This design was run with modified .lib files in place of the original ASAP7 PDK's. Gate delays, capacitances and power were changed (see the excerpt below), so these are not the results of the original ASAP7. The PDK's .lef, .gds and wire RC files are unchanged.

<file path="config.mk">
export PLATFORM = asap7
export DESIGN_NAME = bias_spi_responder
export DESIGN_NICKNAME = d
export VERILOG_FILES = /design/src/rtl/bias_spi_responder.sv
export SDC_FILE = /design/constraint.sdc
export NUM_CORES = 1
export LEC_CHECK = 0
export BC_NLDM_LIB_FILES = /design/modified/asap7sc7p5t_AO_RVT_FF_nldm_211120.lib /design/modified/asap7sc7p5t_INVBUF_RVT_FF_nldm_220122.lib /design/modified/asap7sc7p5t_OA_RVT_FF_nldm_211120.lib /design/modified/asap7sc7p5t_SIMPLE_RVT_FF_nldm_211120.lib /design/modified/asap7sc7p5t_SEQ_RVT_FF_nldm_220123.lib
export BUFFER_PORTS_ARGS = -buffer_cell BUFx2_ASAP7_75t_R
export CAP_MARGIN = 10
export CORE_MARGIN = 0.75
export CORE_UTILIZATION = 40
export CORNER = BC
export DETAILED_ROUTE_END_ITERATION = 8
export MAX_ROUTING_LAYER = M5
export PLACE_DENSITY = 0.69
export SLEW_MARGIN = 30
export SYNTH_ARGS = -nofsm -noshare
export SYNTH_HDL_FRONTEND = slang
export SYNTH_SLANG_ARGS = --single-unit
export TNS_END_PERCENT = 30
</file>
<file path="constraint.sdc">
# times in ps, capacitances in fF
create_clock -name clk -period 350 [get_ports clk]
set_clock_uncertainty 20 [all_clocks]
set_input_delay 52.5 -clock clk [delete_from_list [all_inputs] [get_ports clk]]
set_output_delay 52.5 -clock clk [all_outputs]
set_load 1 [all_outputs]
</file>
<file path="src/rtl/bias_spi_responder.sv">
// Bias-control SPI responder: control bytes shift in while cs is low and are latched on the cs
// rising edge; switch status is loaded on an sck rise with cs high and shifted back out on sdo.
module bias_spi_responder #(
    parameter int MIN_BITS = 8
) (
    input  logic       clk,
    input  logic       rst_n,
    input  logic       sck,
    input  logic       sdi,
    input  logic       cs,
    input  logic [5:0] status_in,
    output logic       sdo,
    output logic [7:0] ctl_out,
    output logic       ctl_strobe,
    output logic       frame_err,
    output logic       o_dbg_phase,
    output logic [3:0] o_dbg_bit_cnt
);

    // Phase follows the synchronized cs level; this register is the second cs sync stage.
    typedef enum logic {
        PH_SHIFT = 1'b0,
        PH_LATCH = 1'b1
    } phase_t;

    logic       r_sck_s1;
    logic       r_sck_s2;
    logic       r_sck_h;
    logic       r_sdi_s1;
    logic       r_sdi_s2;
    logic       r_cs_s1;
    phase_t     r_phase;
    logic       r_cs_h;
    logic [7:0] r_rx_sr;
    logic [7:0] r_tx_sr;
    logic [3:0] r_bit_cnt;
    logic [7:0] r_ctl_out;
    logic       r_ctl_strobe;
    logic       r_frame_err;

    logic       w_sck_rise;
    logic       w_cs_rise;
    logic       w_frame_ok;

    assign w_sck_rise = r_sck_s2 & ~r_sck_h;
    assign w_cs_rise  = (r_phase == PH_LATCH) & ~r_cs_h;
    assign w_frame_ok = int'(r_bit_cnt) >= MIN_BITS;

    always_ff @(posedge clk or negedge rst_n) begin
        if (!rst_n) begin
            r_sck_s1     <= 1'b0;
            r_sck_s2     <= 1'b0;
            r_sck_h      <= 1'b0;
            r_sdi_s1     <= 1'b0;
            r_sdi_s2     <= 1'b0;
            r_cs_s1      <= 1'b0;
            r_phase      <= PH_SHIFT;
            r_cs_h       <= 1'b0;
            r_rx_sr      <= 8'h00;
            r_tx_sr      <= 8'h00;
            r_bit_cnt    <= 4'd0;
            r_ctl_out    <= 8'h00;
            r_ctl_strobe <= 1'b0;
            r_frame_err  <= 1'b0;
        end else begin
            r_sck_s1     <= sck;
            r_sck_s2     <= r_sck_s1;
            r_sck_h      <= r_sck_s2;
            r_sdi_s1     <= sdi;
            r_sdi_s2     <= r_sdi_s1;
            r_cs_s1      <= cs;
            r_phase      <= r_cs_s1 ? PH_LATCH : PH_SHIFT;
            r_cs_h       <= (r_phase == PH_LATCH);
            r_ctl_strobe <= 1'b0;
            r_frame_err  <= 1'b0;

            // The sck action looks at the cs level seen at detection, so a coincident
            // cs rise turns this sck rise into a status load.
            if (w_sck_rise) begin
                if (r_phase == PH_SHIFT) begin
                    r_rx_sr <= {r_rx_sr[6:0], r_sdi_s2};
                    r_tx_sr <= {r_tx_sr[6:0], 1'b0};
                    if (r_bit_cnt != 4'd15) begin
                        r_bit_cnt <= r_bit_cnt + 4'd1;
                    end
                end else begin
                    r_tx_sr <= {status_in, 2'b00};
                end
            end

            // A cs rise means phase is LATCH, so it never overlaps the shift branch above.
            if (w_cs_rise) begin
                r_bit_cnt <= 4'd0;
                if (w_frame_ok) begin
                    r_ctl_out    <= r_rx_sr;
                    r_ctl_strobe <= 1'b1;
                end else begin
                    r_frame_err  <= 1'b1;
                end
            end
        end
    end

    assign sdo           = r_tx_sr[7];
    assign ctl_out       = r_ctl_out;
    assign ctl_strobe    = r_ctl_strobe;
    assign frame_err     = r_frame_err;
    assign o_dbg_phase   = r_phase;
    assign o_dbg_bit_cnt = r_bit_cnt;

endmodule

</file>
<file path="asap7_excerpts/config.mk">
# Some lines of asap7/config.mk
# The design's config.mk overrides what is set with ?=.
export DONT_USE_CELLS          = *x1p*_ASAP7* *xp*_ASAP7*
export DONT_USE_CELLS          += SDF* ICG*
export PLACE_DENSITY ?= 0.60
export MIN_ROUTING_LAYER       ?= M2
export MIN_CLK_ROUTING_LAYER   ?= M4
export MAX_ROUTING_LAYER       ?= M7
</file>
<file path="asap7_excerpts/tech.lef">
# Some lines of asap7/lef/asap7_tech_1x_201209.lef
LAYER M1
  TYPE ROUTING ;
  DIRECTION VERTICAL ;
  PITCH 0.036 ;
  WIDTH 0.018 ;
END M1
LAYER M2
  TYPE ROUTING ;
  DIRECTION HORIZONTAL ;
  WIDTH 0.018 ;
  PITCH 0.045 0.036 ;
END M2
LAYER M3
  TYPE ROUTING ;
  DIRECTION VERTICAL ;
  PITCH 0.036 ;
  WIDTH 0.018 ;
END M3
LAYER M4
  TYPE ROUTING ;
  DIRECTION HORIZONTAL ;
  PITCH 0.048 ;
  WIDTH 0.024 ;
END M4
LAYER M5
  TYPE ROUTING ;
  DIRECTION VERTICAL ;
  PITCH 0.048 ;
  WIDTH 0.024 ;
END M5
LAYER M6
  TYPE ROUTING ;
  DIRECTION HORIZONTAL ;
  PITCH 0.064 ;
  WIDTH 0.032 ;
END M6
LAYER M7
  TYPE ROUTING ;
  DIRECTION VERTICAL ;
  PITCH 0.064 ;
  WIDTH 0.032 ;
  TYPE ROUTING ;
  DIRECTION VERTICAL ;
END M7
# Some lines of asap7/lef/asap7sc7p5t_28_R_1x_220121a.lef
SITE asap7sc7p5t
  CLASS CORE ;
  SIZE 0.054 BY 0.270 ;
END asap7sc7p5t
</file>
<file path="asap7_excerpts/setRC.tcl">
# Some lines of asap7/setRC.tcl
# Resistance in kohm and capacitance in fF, per um of wire. Final timing uses extracted values instead.
set_layer_rc -layer M2 -resistance 4.62311E-02 -capacitance 1.84542E-01
set_layer_rc -layer M3 -resistance 3.63251E-02 -capacitance 1.53955E-01
set_layer_rc -layer M4 -resistance 2.03083E-02 -capacitance 1.89434E-01
set_layer_rc -layer M5 -resistance 1.93005E-02 -capacitance 1.71593E-01
set_layer_rc -layer M6 -resistance 1.18619E-02 -capacitance 1.76146E-01
set_layer_rc -layer M7 -resistance 1.25311E-02 -capacitance 1.47030E-01
set_wire_rc -signal -resistance 3.23151E-02 -capacitance 1.73323E-01
set_wire_rc -clock -resistance 5.13971E-02 -capacitance 1.44549E-01
</file>
<file path="asap7_excerpts/modified/cells.lib">
/* modified .lib: these are not the original PDK's values */
/* Excerpt of the modified library that the flow read. It holds, for a selection of cell families,
   the type with the most total area after synthesis of the first run. It also covers part of the
   worst setup path after synthesis of the first run. Delay tables are given for some arcs of that
   path, cut to the rows and columns near its slews and loads. Where several tables fit an arc's
   edges, the slowest sets its delay; tables that set no delay on this path are left out. Further
   tables are examples, with their first few index points only. Units and nominal conditions, the
   same in each file, are given once. Everything else is left out. */
/* /design/modified/asap7sc7p5t_AO_RVT_FF_nldm_211120.lib (modified) */
library (asap7sc7p5t_AO_RVT_FF_nldm_211120) {
  delay_model : table_lookup;
  capacitive_load_unit (1,ff);
  leakage_power_unit : "1pW";
  time_unit : "1ps";
  voltage_unit : "1V";
  input_threshold_pct_fall : 50;
  input_threshold_pct_rise : 50;
  nom_voltage : 0.77;
  output_threshold_pct_fall : 50;
  output_threshold_pct_rise : 50;
  slew_lower_threshold_pct_fall : 10;
  slew_lower_threshold_pct_rise : 10;
  slew_upper_threshold_pct_fall : 90;
  slew_upper_threshold_pct_rise : 90;
  lu_table_template (delay_template_7x7_x1) {
    variable_1 : input_net_transition;
    variable_2 : total_output_net_capacitance;
  }
  cell (AOI21x1_ASAP7_75t_R) {
    area : 0.11664;
    leakage_power () {
      value : 130.884;
    }
    pin (Y) {
      direction : output;
      function : "(!A1 * !B) + (!A2 * !B)";
    }
    pin (A1) {
      direction : input;
      capacitance : 1.33897;
      rise_capacitance : 1.32114;
      fall_capacitance : 1.33897;
    }
    pin (A2) {
      direction : input;
      capacitance : 1.17695;
      rise_capacitance : 1.17595;
      fall_capacitance : 1.17695;
    }
    pin (B) {
      direction : input;
      capacitance : 1.34095;
      rise_capacitance : 1.34095;
      fall_capacitance : 1.33826;
    }
  }
  cell (AOI22x1_ASAP7_75t_R) {
    area : 0.1458;
    pin (Y) {
      direction : output;
      function : "(!A1 * !B1) + (!A1 * !B2) + (!A2 * !B1) + (!A2 * !B2)";
      timing () {
        related_pin : "B1";
        timing_sense : negative_unate;
        timing_type : combinational;
        when : "(!A1 * A2 * B2)";
        cell_rise (delay_template_7x7_x1) {
          index_1 ("10, 20");
          index_2 ("0.72, 1.44");
          values ( \
            "17.241, 20.2803", \
            "20.6738, 24.0335" \
          );
        }
      }
    }
    pin (A1) {
      direction : input;
      capacitance : 1.29482;
      rise_capacitance : 1.29482;
      fall_capacitance : 1.27647;
    }
    pin (A2) {
      direction : input;
      capacitance : 1.44176;
      rise_capacitance : 1.44176;
      fall_capacitance : 1.44129;
    }
    pin (B1) {
      direction : input;
      capacitance : 1.19145;
      rise_capacitance : 1.19066;
      fall_capacitance : 1.19145;
    }
    pin (B2) {
      direction : input;
      capacitance : 1.34844;
      rise_capacitance : 1.33267;
      fall_capacitance : 1.34844;
    }
  }
}
/* /design/modified/asap7sc7p5t_INVBUF_RVT_FF_nldm_220122.lib (modified) */
library (asap7sc7p5t_INVBUF_RVT_FF_nldm_211120) {
  lu_table_template (delay_template_7x7_x1) {
    variable_1 : input_net_transition;
    variable_2 : total_output_net_capacitance;
  }
  cell (BUFx3_ASAP7_75t_R) {
    area : 0.08748;
    leakage_power () {
      value : 237.446;
    }
    pin (Y) {
      direction : output;
      function : "A";
    }
    pin (A) {
      direction : input;
      capacitance : 0.610291;
      rise_capacitance : 0.610162;
      fall_capacitance : 0.610291;
    }
  }
  cell (BUFx6f_ASAP7_75t_R) {
    area : 0.1458;
    pin (Y) {
      direction : output;
      function : "A";
      timing () {
        related_pin : "A";
        timing_sense : positive_unate;
        timing_type : combinational;
        cell_fall (delay_template_7x7_x1) {
          index_1 ("10, 20");
          index_2 ("2.88, 5.76, 11.52, 23.04");
          values ( \
            "15.1026, 16.932, 20.0518, 25.5347", \
            "18.5779, 20.4357, 23.4983, 28.9782" \
          );
        }
      }
    }
    pin (A) {
      direction : input;
      capacitance : 1.17318;
      rise_capacitance : 1.17318;
      fall_capacitance : 1.17007;
    }
  }
  cell (INVx1_ASAP7_75t_R) {
    area : 0.04374;
    leakage_power () {
      value : 58.383;
    }
    pin (Y) {
      direction : output;
      function : "!A";
    }
    pin (A) {
      direction : input;
      capacitance : 0.587996;
      rise_capacitance : 0.587963;
      fall_capacitance : 0.587996;
    }
  }
  cell (INVx4_ASAP7_75t_R) {
    area : 0.08748;
    pin (Y) {
      direction : output;
      function : "!A";
      timing () {
        related_pin : "A";
        timing_sense : negative_unate;
        timing_type : combinational;
        cell_fall (delay_template_7x7_x1) {
          index_1 ("20, 40");
          index_2 ("5.76, 11.52");
          values ( \
            "9.84494, 14.1371", \
            "12.5961, 18.3241" \
          );
        }
      }
    }
    pin (A) {
      direction : input;
      capacitance : 2.23024;
      rise_capacitance : 2.23024;
      fall_capacitance : 2.22706;
    }
  }
}
/* /design/modified/asap7sc7p5t_OA_RVT_FF_nldm_211120.lib (modified) */
library (asap7sc7p5t_OA_RVT_FF_nldm_211120) {
  lu_table_template (delay_template_7x7_x1) {
    variable_1 : input_net_transition;
    variable_2 : total_output_net_capacitance;
  }
  power_lut_template (power_template_7x7_x1) {
    variable_1 : input_transition_time;
    variable_2 : total_output_net_capacitance;
  }
  cell (OA21x2_ASAP7_75t_R) {
    area : 0.10206;
    leakage_power () {
      value : 145.623;
    }
    pin (Y) {
      direction : output;
      function : "(A1 * B) + (A2 * B)";
      timing () {
        related_pin : "A1";
        timing_sense : positive_unate;
        timing_type : combinational;
        cell_rise (delay_template_7x7_x1) {
          index_1 ("5, 10, 20");
          index_2 ("1.44, 2.88");
          values ( \
            "20.3563, 23.65", \
            "22.2584, 25.5528", \
            "25.9053, 29.1657" \
          );
        }
      }
      internal_power () {
        related_pin : "B";
        when : "(!A1 * A2)";
        rise_power (power_template_7x7_x1) {
          index_1 ("5, 10, 20");
          index_2 ("1.44, 2.88");
          values ( \
            "0.174669, 0.182752", \
            "0.169923, 0.17747", \
            "0.166097, 0.171497" \
          );
        }
      }
    }
    pin (A1) {
      direction : input;
      capacitance : 0.742028;
      rise_capacitance : 0.732144;
      fall_capacitance : 0.742028;
    }
    pin (A2) {
      direction : input;
      capacitance : 0.778188;
      rise_capacitance : 0.778188;
      fall_capacitance : 0.778105;
    }
    pin (B) {
      direction : input;
      capacitance : 0.763585;
      rise_capacitance : 0.763585;
      fall_capacitance : 0.755102;
    }
  }
}
/* /design/modified/asap7sc7p5t_SIMPLE_RVT_FF_nldm_211120.lib (modified) */
library (asap7sc7p5t_SIMPLE_RVT_FF_nldm_250407) {
  lu_table_template (delay_template_7x7) {
    variable_1 : input_net_transition;
    variable_2 : total_output_net_capacitance;
  }
  power_lut_template (power_template_7x7) {
    variable_1 : input_transition_time;
    variable_2 : total_output_net_capacitance;
  }
  cell (AND2x2_ASAP7_75t_R) {
    area : 0.08748;
    cell_leakage_power : 127.945;
    leakage_power () {
      value : 127.945;
    }
    pin (Y) {
      direction : output;
      function : "(A * B)";
      timing () {
        related_pin : "A";
        timing_sense : positive_unate;
        timing_type : combinational;
        cell_rise (delay_template_7x7) {
          index_1 ("5, 10");
          index_2 ("1.44, 2.88");
          values ( \
            "18.1782, 21.2908", \
            "19.3915, 22.5012" \
          );
        }
      }
    }
    pin (A) {
      direction : input;
      capacitance : 0.701253;
      rise_capacitance : 0.701253;
      fall_capacitance : 0.687253;
    }
    pin (B) {
      direction : input;
      capacitance : 0.715494;
      rise_capacitance : 0.714412;
      fall_capacitance : 0.715494;
    }
  }
  cell (NAND2x1_ASAP7_75t_R) {
    area : 0.08748;
    cell_leakage_power : 94.9296;
    leakage_power () {
      value : 94.9296;
    }
    pin (Y) {
      direction : output;
      function : "(!A) + (!B)";
      timing () {
        related_pin : "A";
        timing_sense : negative_unate;
        timing_type : combinational;
        cell_rise (delay_template_7x7) {
          index_1 ("5, 10, 20");
          index_2 ("0.72, 1.44");
          values ( \
            "14.114, 17.7581", \
            "17.097, 20.7629", \
            "22.3756, 26.7374" \
          );
        }
      }
      internal_power () {
        related_pin : "B";
        rise_power (power_template_7x7) {
          index_1 ("5, 10, 20");
          index_2 ("0.72, 1.44");
          values ( \
            "0.284891, 0.311478", \
            "0.259838, 0.282905", \
            "0.25098, 0.26478" \
          );
        }
      }
    }
    pin (A) {
      direction : input;
      capacitance : 1.18688;
      rise_capacitance : 1.18688;
      fall_capacitance : 1.14984;
    }
    pin (B) {
      direction : input;
      capacitance : 1.1886;
      rise_capacitance : 1.18683;
      fall_capacitance : 1.1886;
    }
  }
  cell (NOR2x1_ASAP7_75t_R) {
    area : 0.08748;
    cell_leakage_power : 45.8729;
    leakage_power () {
      value : 45.8729;
    }
    pin (Y) {
      direction : output;
      function : "(!A * !B)";
      timing () {
        related_pin : "A";
        timing_sense : negative_unate;
        timing_type : combinational;
        cell_rise (delay_template_7x7) {
          index_1 ("5, 10, 20");
          index_2 ("0.72, 1.44");
          values ( \
            "9.33562, 11.9348", \
            "11.0125, 13.6947", \
            "13.1729, 16.3707" \
          );
        }
      }
    }
    pin (A) {
      direction : input;
      capacitance : 1.18749;
      rise_capacitance : 1.1475;
      fall_capacitance : 1.18749;
    }
    pin (B) {
      direction : input;
      capacitance : 1.20357;
      rise_capacitance : 1.20357;
      fall_capacitance : 1.20143;
    }
  }
  cell (OR3x1_ASAP7_75t_R) {
    area : 0.08748;
    pin (Y) {
      direction : output;
      function : "(A) + (B) + (C)";
      timing () {
        related_pin : "A";
        timing_sense : positive_unate;
        timing_type : combinational;
        cell_fall (delay_template_7x7) {
          index_1 ("10, 20, 40");
          index_2 ("0.72, 1.44, 2.88");
          values ( \
            "27.3075, 30.9353, 36.9839", \
            "31.3522, 34.977, 41.0259", \
            "37.6771, 41.4249, 47.6296" \
          );
        }
      }
    }
    pin (A) {
      direction : input;
      capacitance : 0.588326;
      rise_capacitance : 0.588326;
      fall_capacitance : 0.58722;
    }
    pin (B) {
      direction : input;
      capacitance : 0.551868;
      rise_capacitance : 0.541314;
      fall_capacitance : 0.551868;
    }
    pin (C) {
      direction : input;
      capacitance : 0.581641;
      rise_capacitance : 0.569847;
      fall_capacitance : 0.581641;
    }
  }
  cell (OR4x1_ASAP7_75t_R) {
    area : 0.10206;
    cell_leakage_power : 93.5574;
    leakage_power () {
      value : 93.5574;
    }
    pin (Y) {
      direction : output;
      function : "(A) + (B) + (C) + (D)";
      timing () {
        related_pin : "D";
        timing_sense : positive_unate;
        timing_type : combinational;
        cell_fall (delay_template_7x7) {
          index_1 ("5, 10, 20");
          index_2 ("0.72, 1.44, 2.88");
          values ( \
            "36.1779, 40.2642, 46.9482", \
            "37.3068, 41.3902, 48.067", \
            "39.4456, 43.5402, 50.2167" \
          );
        }
      }
    }
    pin (A) {
      direction : input;
      capacitance : 0.591237;
      rise_capacitance : 0.591237;
      fall_capacitance : 0.589842;
    }
    pin (B) {
      direction : input;
      capacitance : 0.552281;
      rise_capacitance : 0.54193;
      fall_capacitance : 0.552281;
    }
    pin (C) {
      direction : input;
      capacitance : 0.551101;
      rise_capacitance : 0.539699;
      fall_capacitance : 0.551101;
    }
    pin (D) {
      direction : input;
      capacitance : 0.567399;
      rise_capacitance : 0.555003;
      fall_capacitance : 0.567399;
    }
  }
  cell (TIEHIx1_ASAP7_75t_R) {
    area : 0.04374;
    cell_leakage_power : 1.26268;
    leakage_power () {
      value : 1.26268;
    }
    pin (H) {
      direction : output;
      function : "1";
    }
  }
}
/* /design/modified/asap7sc7p5t_SEQ_RVT_FF_nldm_220123.lib (modified) */
library (asap7sc7p5t_SEQ_RVT_FF_nldm_220123) {
  lu_table_template (delay_template_7x7) {
    variable_1 : input_net_transition;
    variable_2 : total_output_net_capacitance;
  }
  power_lut_template (passive_power_template_7x1) {
    variable_1 : input_transition_time;
  }
  cell (DFFASRHQNx1_ASAP7_75t_R) {
    area : 0.37908;
    leakage_power () {
      value : 188.764;
    }
    pin (QN) {
      direction : output;
      function : "IQN";
      timing () {
        related_pin : "CLK";
        timing_sense : non_unate;
        timing_type : rising_edge;
        cell_rise (delay_template_7x7) {
          index_1 ("5, 10");
          index_2 ("1.44, 2.88");
          values ( \
            "49.3805, 56.4926", \
            "51.2412, 58.3567" \
          );
        }
      }
    }
    pin (CLK) {
      direction : input;
      capacitance : 0.442774;
      rise_capacitance : 0.442774;
      fall_capacitance : 0.442603;
      internal_power () {
        when : "(!D * !RESETN * !SETN * !QN)";
        rise_power (passive_power_template_7x1) {
          index_1 ("5, 10, 20");
          values ( \
            "0.24753, 0.243948, 0.240479" \
          );
        }
      }
    }
    pin (D) {
      direction : input;
      capacitance : 0.548618;
      rise_capacitance : 0.548618;
      fall_capacitance : 0.54605;
    }
    pin (RESETN) {
      direction : input;
      capacitance : 0.70656;
      rise_capacitance : 0.70656;
      fall_capacitance : 0.704267;
    }
    pin (SETN) {
      direction : input;
      capacitance : 1.02472;
      rise_capacitance : 1.02266;
      fall_capacitance : 1.02472;
    }
    ff (IQN,IQNN) {
      clear : "!SETN";
      clocked_on : "CLK";
      next_state : "!D";
      preset : "!RESETN";
    }
  }
}
</file>
# results with the modified .lib
======== Use of the excerpt's cells after synthesis of the first run ========
instances and area
  library cell     count  area of all instances (µm²)
  DFFASRHQNx1      36     13.647
  OA21x2           15     1.531
  NAND2x1          17     1.487
  INVx1            22     0.962
  AOI21x1          8      0.933
  AND2x2           10     0.875
  OR4x1            3      0.306
  BUFx3            2      0.175
  OR3x1            2      0.175
  AOI22x1          1      0.146
  BUFx6f           1      0.146
  INVx4            1      0.087
  NOR2x1           1      0.087
  TIEHIx1          1      0.044
  other types (8)  18     1.720
  total            138    22.322

======== Cell delays on the worst setup path before layout of the first run ========
No wires, ideal clock.
start of the path
  kind .................................... register to register
  launch clock arrival .................... 0.0 ps
arc by arc
  library cell  pins       edge in and out  input slew (ps)  fanout  output load (fF)  arc delay (ps)  arrival at the output (ps)
  DFFASRHQNx1   CLK to QN  rise to rise     0.0              2       2.84              54.4            54.4
  INVx4         A to Y     rise to fall     33.2             9       7.55              13.3            67.7
  OR3x1         A to Y     fall to fall     16.6             2       1.72              34.8            102.5
  BUFx6f        A to Y     fall to fall     19.2             10      10.77             22.8            125.3
  OR4x1         D to Y     fall to fall     14.5             1       1.19              40.9            166.3
  AOI22x1       B1 to Y    fall to rise     18.2             1       0.55              19.3            185.6
end of the path
  arrival time ............................ 185.6 ps
  required time ........................... 308.9 ps
  setup slack ............................. 123.3 ps

# results with the modified .lib
==> results of run 1 <==
[final timing paths]
path | cells after the start | start | to | slack, ps
worst min register to register | 1 | r_sck_s1 | r_sck_s2 | 17
max in group asynchronous | 1 | rst_n | ctl_out[7] | 280
min in group clk | 3 | sdi | r_sdi_s1 | 13
worst max-delay path | 5 | o_dbg_phase | ctl_out[5] | 79
worst max register to register | 5 | o_dbg_phase | ctl_out[5] | 79
worst min-delay path | 1 | rst_n | r_sdi_s1 | 3
[cells by family (layout without fill, tap and decap cells)]
logic type,after synthesis,after routing
compound gates,31,31
simple gates,41,41
other cells,1,36
flops,36,36
buf+inv,29,65
[layer usage]
layer	vias to the layer above	track usage
M1	538	-
M2	728	0.116
M3	50	0.106
M4	19	0.0241
M5	0	0.0198
M6	0	-
M7	-	-
[state kept, by name, summed over array words and instances, names as in the netlist, 4 cells and up]
register / flops
ctl_out: 8
o_dbg_bit_cnt: 4
r_rx_sr: 8
r_tx_sr: 6
[layout make-up]
class                           count  area (um^2)
Clock buffer                        8        0.685
Multi-Input combinational cell     72         7.00
Inverter                           23         1.05
Tie cell                           36         1.57
Fill cell                         332         26.3
Tap cell                           54         1.57
Timing Repair Buffer               34         2.51
Sequential cell                    36         13.6
[where the power goes]
part	internal, W	switching, W	total (W)
Sequential	0.000100	0.0000162	0.000117
Clock	0.0000447	0.0000431	0.0000878
Combinational	0.0000193	0.0000209	0.0000402
Total	0.000164	0.0000802	0.000245
[cell usage in the layout (no fill, tap or decap), types with 3 or more instances in the layout]
master	netlist	layout
AOI21x1	8	8
DFFASRHQNx1	36	36
OA21x2	15	15
NAND2x1	17	17
AND2x2	10	10
TIEHIx1	1	36
BUFx2	2	39
INVx1	22	22
AO21x1	5	5
OR4x1	3	3
AND3x1	5	5
[worst max-delay path, stage by stage, from the launching register on]
cell and delay, ps:
DFFASRHQNx1 51, BUFx3 28, INVx4 13, AND3x1 67, NAND2x1 44, OA21x2 27
[stage by stage]
step | power (W) | instances
floorplan | 0.000147 | 173
finish | 0.000245 | 263
global placement | 0.000158 | 249
global route | 0.000255 | 263
CTS | 0.000247 | 263
detailed placement | 0.000158 | 249
==> impl_results.md, run 1 <==
* Vert. Die Dim at about 9 um
* Max Cap Violations at 0
* Core Util, Final at 0.516
* Synth Area per Inst at 0.162 um^2
* Total GRT Usage at 0.0706
* Simple-gate portion of the synthesized area at 0.164
* Yosys reg bits at 36
* Clock Sinks at 36
* WL/cell at about 1.2 um
* CTS buffer count at 5
* Post_cts resized at 0
* Largest cells by area after synthesis: DFFASRHQNx1 61%, OA21x2 6.9%, NAND2x1 6.7%
* Most common library cells after synthesis: 36 x DFFASRHQNx1, 22 x INVx1, 17 x NAND2x1
* Peak supply drop at about 2.1 mV
* Core Area at about 54 um^2
* Nets at around 220
* Full die area at around 80 um^2
* Sequential share of the synthesized area at 0.611
* XOR/XNOR Fraction of Synth Area at 0
* Final period utilization at 0.775
* Tightest Hold Check Type: input pin to async pin
* Total I/O pin count at 27
* Async set or reset register ratio after synthesis at 1.00
* Worst hold slack at 2.77 ps
* Gate Count Post-Synth at around 140
* Setup crit end kind: register
* RSZ-0062 raised after global routing: false
* FP Rows at 27
* CP max FO at 17
* Arrival time worst endpoint at roughly 280 ps
* Dpl hpwl at 221 um
* Vias in the first global route at ~1300
* I/O Buffers at 26
* Min Tclk post-route at 271 ps
* Area grow syn2layout at 25.6%
* Syn. warnings at 1
* Placement Cell Area at 26.9 um^2
* Placer Congestion at approximately 0.54
* # Post-CTS Setup Buffers at 0
* Adder-cell area share of the yosys netlist at 0
* Hold Buf Count CTS at 6
* CTS Buffer Depth at 2
* Clk pin slew, worst setup/hold paths at between 20 and 25 ps
* Unique masters post-synth at 22
* WL M3 at 146 um
* Die width at approximately 9.0 um
* WL M2 at ~130 um
* Actual slew at the worst max-slew pin at between 100 and 150 ps
* # setup viols final at 0
* Worst setup margin at about 79 ps
* Area leader, netlist: DFFASRHQNx1
* Final WL at 309 um
* Leakage at 16.9 nW
* # DRC at 0
* Critical path type: register to register
* Overflow left after global routing at 0
* Max Fclk at between 3000 and 4000 MHz
* Setup TNS at 0 ps
* Final instance area at around 28 um^2
* Synth top area share at 0.611
* P per Cell Area at 8720 mW/mm^2
* Mapped Area at around 22 um^2
* Clock Latency Late Sink at ~40 ps
* Root Buffer: BUFx2
* Worst slew margin at 0.536
* Top layer in use: M5
* Detail Route Antenna Nets at 0
* Largest net degree at the start of global routing at 37
* Final Hold Vio Count at 0
* Count leader, synth: DFFASRHQNx1
* Outcome: complete, no violations
* DR vias at about 1300
* Drt initial violations at 36
* First-pass GRT wire length at about 540 um
* CTS tree: done
* H-tree Lvls at 2
* M4 wire length at about 20 um
* Vias/cell at approximately 5
* N_diodes at 0
* TritonRoute pass-1 iters at 2
* Max-slew violation total from the final report at 0
* Largest family of logic cells by synthesized area: simple AND/OR/NAND/NOR gates
* Initial Utilization at 0.411
* Most used DFF post-synth: DFFASRHQNx1
* Critical path launch point type: register
* Worst EP required at roughly 350 ps
* Compound-gate portion of the synthesized area at 0.150
* Share of layout cells above drive strength 1 at 0.335
* Pre-CTS setup slack at approximately 86 ps
Power figures use the tool's default switching activity.
==> inputs of run 2 (changes only) <==
Settings changed: PLACE_DENSITY 0.69 to 0.71.
Clock period 350 ps to 240 ps, I/O delays scaled along.
# results with the modified .lib
==> run 2 against run 1 <==
  * Routed wire length up 2.6%
  * Register-to-register slack got worse by 65 ps
  * Sequential share of layout area down 1.6 points
  * Critical path depth is 1 lower
  * Cell area grew 3.4%
  * Largest cell class unchanged
  * Maximum frequency rose by 20%
  * Power increased by 70%
  * Clock power increased by 110%
  * Critical path type unchanged
  * Count of clock-buffer cells in the layout unchanged
  * Die area is the same
  * The flow now finishes with violations (negative hold slack)
  * Final cell count up 3.0%
  * First-iteration DRC count decreased by 69%
==> impl_results.md, run 2 (synthesis gave the netlist of run 1 again) <==
* CP top delay family: simple AND/OR/NAND/NOR gates
* CTS Buffer Depth at 2
* M4 wire length at between 20 and 30 um
* I/O Buffers at 26
* CTS tree: done
* Post_cts resized at 0
* WL M2 at approximately 120 um
* Final WL at approximately 320 um
* Final Hold Vio Count at 5
* Worst R2R Start: o_dbg_phase
* Worst EP required at between 200 and 250 ps
* FF/Latch Area at approximately 14 um^2
* Sequential share of power at 0.410
* Tightest Hold Check Type: input pin to async pin
* Vert. Die Dim at 8.97 um
* # setup viols final at 0
* Worst R2R Path Depth at 4
* FP Rows at 27
* Psw at between 0.0001 and 0.00015 W
* Crit-path slowest cell: DFFASRHQNx1
* Clock Latency Late Sink at between 40 and 50 ps
* Pwr Total at a little over 0.0004 W
* P per Cell Area at approximately 14000 mW/mm^2
* Multi-input logic area at 7.00 um^2
* FF-to-FF End: o_dbg_bit_cnt[3]
* Setup crit end kind: register
* Area grow syn2layout at 29.9%
* RSZ-0062 raised after global routing: false
* Vias in the first global route at between 1000 and 1500
* Crit-path cells: INVx4 -> OR3x1 -> OR4x1 -> AOI22x1
* Clk pwr share at 0.443
* Arrival time worst endpoint at roughly 230 ps
* WL M3 at roughly 160 um
* Outcome: finished with violations
* Combinational share of power at 0.147
* Switching Share at 0.293
* Total I/O pin count at 27
* DR vias at approximately 1400
* Full die area at 80.5 um^2
* Max-slew violation total from the final report at 0
* Worst setup margin at roughly 14 ps
* CTS buffer count at 5
* Core Area at about 54 um^2
* Critical path launch point type: register
* Max Fclk at between 4000 and 5000 MHz
* Overflow left after global routing at 0
* Worst slew margin at 0.645
* Max Cap Violations at 0
* P_int at 0.000294 W
* Largest stage delay, worst path at between 60 and 70 ps
* Placer Congestion at around 0.53
* WL/cell at 1.17 um
* Failing checks: negative hold slack
* Largest net degree at the start of global routing at 37
* Peak supply drop at 4.27 mV
* Worst path buffer plus inverter count at 1
* Nets at 227
* Drt initial violations at 11
* Detail Route Antenna Nets at 0
* Dpl hpwl at between 200 and 250 um
* Clock Sinks at 36
* Min Tclk post-route at 226 ps
* Initial Utilization at 0.411
* H-tree Lvls at 2
* Die width at 8.97 um
* Pre-CTS setup slack at roughly 19 ps
* Layout fillers at 301
* Root Buffer: BUFx2
* # DRC at 0
* Worst hold slack at -1.18 ps
* CP max FO at 9
* Setup TNS at 0 ps
* Share of layout cells above drive strength 1 at 0.359
* Commonest non-fill, non-tap cell in the layout: BUFx2
* N_diodes at 0
* Fin cells at about 270
* Inst Count DP at 253
* Leakage at between 15 and 20 nW
* Vias/cell at 5.17
* Leading cell types in the layout, fill and taps excluded: 41 x BUFx2, 36 x DFFASRHQNx1, 36 x TIEHIx1, 22 x INVx1, 17 x NAND2x1
* Actual slew at the worst max-slew pin at 113 ps
* Reg2Reg Setup Slack at 14 ps
* Clk pin slew, worst setup/hold paths at around 26 ps
* TritonRoute pass-1 iters at 2
* Final period utilization at 0.942
* First-pass GRT wire length at 556 um
* Critical path type: register to register
* Total GRT Usage at 0.0734
## run 2: metrics by stage
stage	hold WS (ps)	utilization	cell area (um^2)
finish	-1.18	0.534	29.0
CTS	0.0819	0.534	29.0
global route	0.0772	0.534	29.0
floorplan	-4.62	-	23.9
global placement	16.2	0.502	27.3
detailed placement	16.3	0.502	27.3
## run 2: layout make-up
| class | instances | area share |
|---|---|---|
| sequential | 36 | 0.471 |
| multi-input combinational | 72 | 0.241 |
| timing repair buffer | 42 | 0.109 |
| tap | 54 | 0.0543 |
| tie | 36 | 0.0543 |
| inverter | 23 | 0.0362 |
| clock buffer | 8 | 0.0347 |
## run 2: layer usage
layer / GRT usage / share of wire
M2: 0.114 / 0.37
M3: 0.108 / 0.49
M4: 0.0278 / 0.082
M5: 0.0281 / 0.050
M6: - / 0
M7: - / 0
## run 2: power by group through the flow
stage / Sequential (W) / Combinational [W] / Clock (W)
floorplan: 0.000172 / 0.0000424 / 0
global placement: 0.000174 / 0.0000567 / 0
detailed placement: 0.000175 / 0.0000571 / 0
CTS: 0.000171 / 0.0000610 / 0.000187
global route: 0.000172 / 0.0000649 / 0.000193
finish: 0.000170 / 0.0000609 / 0.000184
## run 2: worst register-to-register path: stages (launching register included)
cell	delay [ps]
DFFASRHQNx1	66
INVx4	14
OR3x1	42
OR4x1	45
AOI22x1	21
## run 2: worst max-delay path by stage
| stage | from | endpoint | slack [ps] | depth (start not counted) |
|---|---|---|---|---|
| after floorplan | o_dbg_phase | o_dbg_bit_cnt[3] | 13 | 5 |
| after global placement | o_dbg_phase | o_dbg_bit_cnt[3] | 24 | 4 |
| after detailed placement | o_dbg_phase | o_dbg_bit_cnt[3] | 19 | 4 |
| after CTS | o_dbg_phase | o_dbg_bit_cnt[3] | 15 | 4 |
| after global routing | r_sck_s2 | r_tx_sr[6] | 8 | 5 |
| final | o_dbg_phase | o_dbg_bit_cnt[3] | 14 | 4 |
## run 2: repair_timing
action / CTS / global route
hold buffers: 10 / 0
endpoints found under the hold margin: 39 / 0
setup buffers: 0 / 0
==> inputs of run 3 (changes only) <==
Settings changed: CTS_BUF_LIST set to BUFx4_ASAP7_75t_R.
# results with the modified .lib
==> run 3 against run 2 <==
  * The flow now finishes without violations
  * Critical path depth unchanged
  * Final cell count up 0.74%
  * Cell area down 0.60%
  * Critical path type unchanged
  * Highest routed layer unchanged
==> impl_results.md, run 3 (synthesis gave the netlist of run 1 again) <==
* Outcome: complete, no violations
* Vias in the first global route at between 1000 and 1500
* Crit path from: o_dbg_phase
* Actual slew at the worst max-slew pin at about 93 ps
* P per Cell Area at around 13000 mW/mm^2
* Total GRT Usage at 0.0744
* Inst Count DP at around 250
* Crit-path cells: INVx4 -> OR3x1 -> OR4x1 -> AOI22x1
* # setup viols final at 0
* M4 wire length at roughly 22 um
* Worst setup path endpoint: o_dbg_bit_cnt[3]
* Max-slew violation total from the final report at 0
* Largest stage delay, worst path at between 60 and 70 ps
* CP max FO at 9
* Worst slew margin at 0.710
* WL M2 at ~120 um
* Vert. Die Dim at 8.97 um
* Crit-path slowest cell: DFFASRHQNx1
* WL M3 at around 160 um
* Setup TNS at 0 ps
* WL/cell at between 1 and 1.5 um
* Clock Sinks at 36
* FP Rows at 27
* Largest net degree at the start of global routing at 29
* # DRC at 0
* Die width at about 9.0 um
* Max Cap Violations at 0
* Placer Congestion at between 0.5 and 0.6
* H-tree Lvls at 2
* Setup crit end kind: register
* Final WL at about 320 um
* Clock Latency Late Sink at between 40 and 50 ps
* Overflow left after global routing at 0
* Worst setup margin at around 15 ps
* Area grow syn2layout at 29.1%
* Arrival time worst endpoint at between 200 and 250 ps
* Fin cells at around 270
* Pre-CTS setup slack at 18.8 ps
* Max Fclk at 4450 MHz
* Commonest non-fill, non-tap cell in the layout: BUFx2
* CTS tree: done
* Worst EP required at around 250 ps
* Dpl hpwl at ~230 um
* Worst R2R Path Depth at 4
* First-pass GRT wire length at roughly 560 um
* Worst hold slack at about 4.0 ps
* Core Area at approximately 54 um^2
* RSZ-0062 raised after global routing: false
* FF-to-FF End: o_dbg_bit_cnt[3]
* Detail Route Antenna Nets at 0
* Tightest Hold Check Type: input pin to async pin
* Critical path launch point type: register
* Drt initial violations at 20
* Vias/cell at a little over 5
* CTS Buffer Depth at 2
* Total I/O pin count at 27
* Reg2Reg Setup Slack at approximately 15 ps
* Post_cts resized at 0
* Share of layout cells above drive strength 1 at 0.365
* Initial Utilization at 0.411
* Min Tclk post-route at between 200 and 250 ps
* TritonRoute pass-1 iters at 4
* Leading cell types in the layout, fill and taps excluded: 38 x BUFx2, 36 x DFFASRHQNx1, 36 x TIEHIx1, 22 x INVx1, 17 x NAND2x1
* Clk pin slew, worst setup/hold paths at between 15 and 20 ps
* Critical path type: register to register
* Nets at 229
* Final period utilization at 0.936
* Final Hold Vio Count at 0
* I/O Buffers at 26
* Root Buffer: BUFx4
* Peak supply drop at 2.95 mV
* Leakage at about 18 nW
* N_diodes at 0
* DR vias at around 1400
* Full die area at 80.5 um^2
* CTS buffer count at 5
* Worst R2R Start: o_dbg_phase
## run 3: cell type report
cell class | instances | area, um^2
Clock buffer | 5 | 0.510
Clock inverter | 3 | 0.175
Fill cell | 305 | 25.5
Inverter | 23 | 1.05
Multi-Input combinational cell | 72 | 7.00
Sequential cell | 36 | 13.6
Tap cell | 54 | 1.57
Tie cell | 36 | 1.57
Timing Repair Buffer | 44 | 3.30
## run 3: repair_timing
action                                  CTS  global route
endpoints found under the setup margin    0             0
endpoints found under the hold margin    39             0
setup buffers                             0             0
hold buffers                             12             0
## run 3: routing by layer
metal  vias up  track usage  share of wire
M4          22       0.0283          0.069
M2         780        0.119           0.39
M1         558            -              -
M5           0       0.0286          0.047
M7           -            -              0
M6           0            -              0
M3          57        0.107           0.49
## run 3: where the power goes
group / switching (W) / total, W / internal, W
logic: 0.0000308 / 0.0000617 / 0.0000309
clock network: 0.0000683 / 0.000128 / 0.0000599
registers: 0.0000238 / 0.000171 / 0.000147
## run 3: stage by stage
step	cell area (um^2)	power, W	utilization
after global routing	28.8	0.000377	0.531
after detailed placement	27.3	0.000232	0.502
after global placement	27.3	0.000231	0.502
after floorplan	23.9	0.000214	-
final	28.8	0.000361	0.531
after CTS	28.8	0.000363	0.531
## run 3: worst min-delay path by stage
| stage | depth (start not counted) | to | startpoint | slack (ps) |
|---|---|---|---|---|
| floorplan | 0 | ctl_out[0] | rst_n | -5 |
| global placement | 1 | r_sdi_s2 | r_sdi_s1 | 16 |
| detailed placement | 1 | r_sdi_s1 | sdi | 16 |
| CTS | 3 | r_tx_sr[2] | status_in[0] | 3 |
| global route | 3 | r_tx_sr[2] | status_in[0] | 3 |
| finish | 3 | r_rx_sr[3] | rst_n | 4 |
## run 3: worst max-delay path: cells and delay by family (launching register included)
family                 cells  cell delay, ps
AO/OA/AOI/OAI              1              21
buffers and inverters      1              14
flip-flops                 1              65
AND/OR/NAND/NOR            2              85
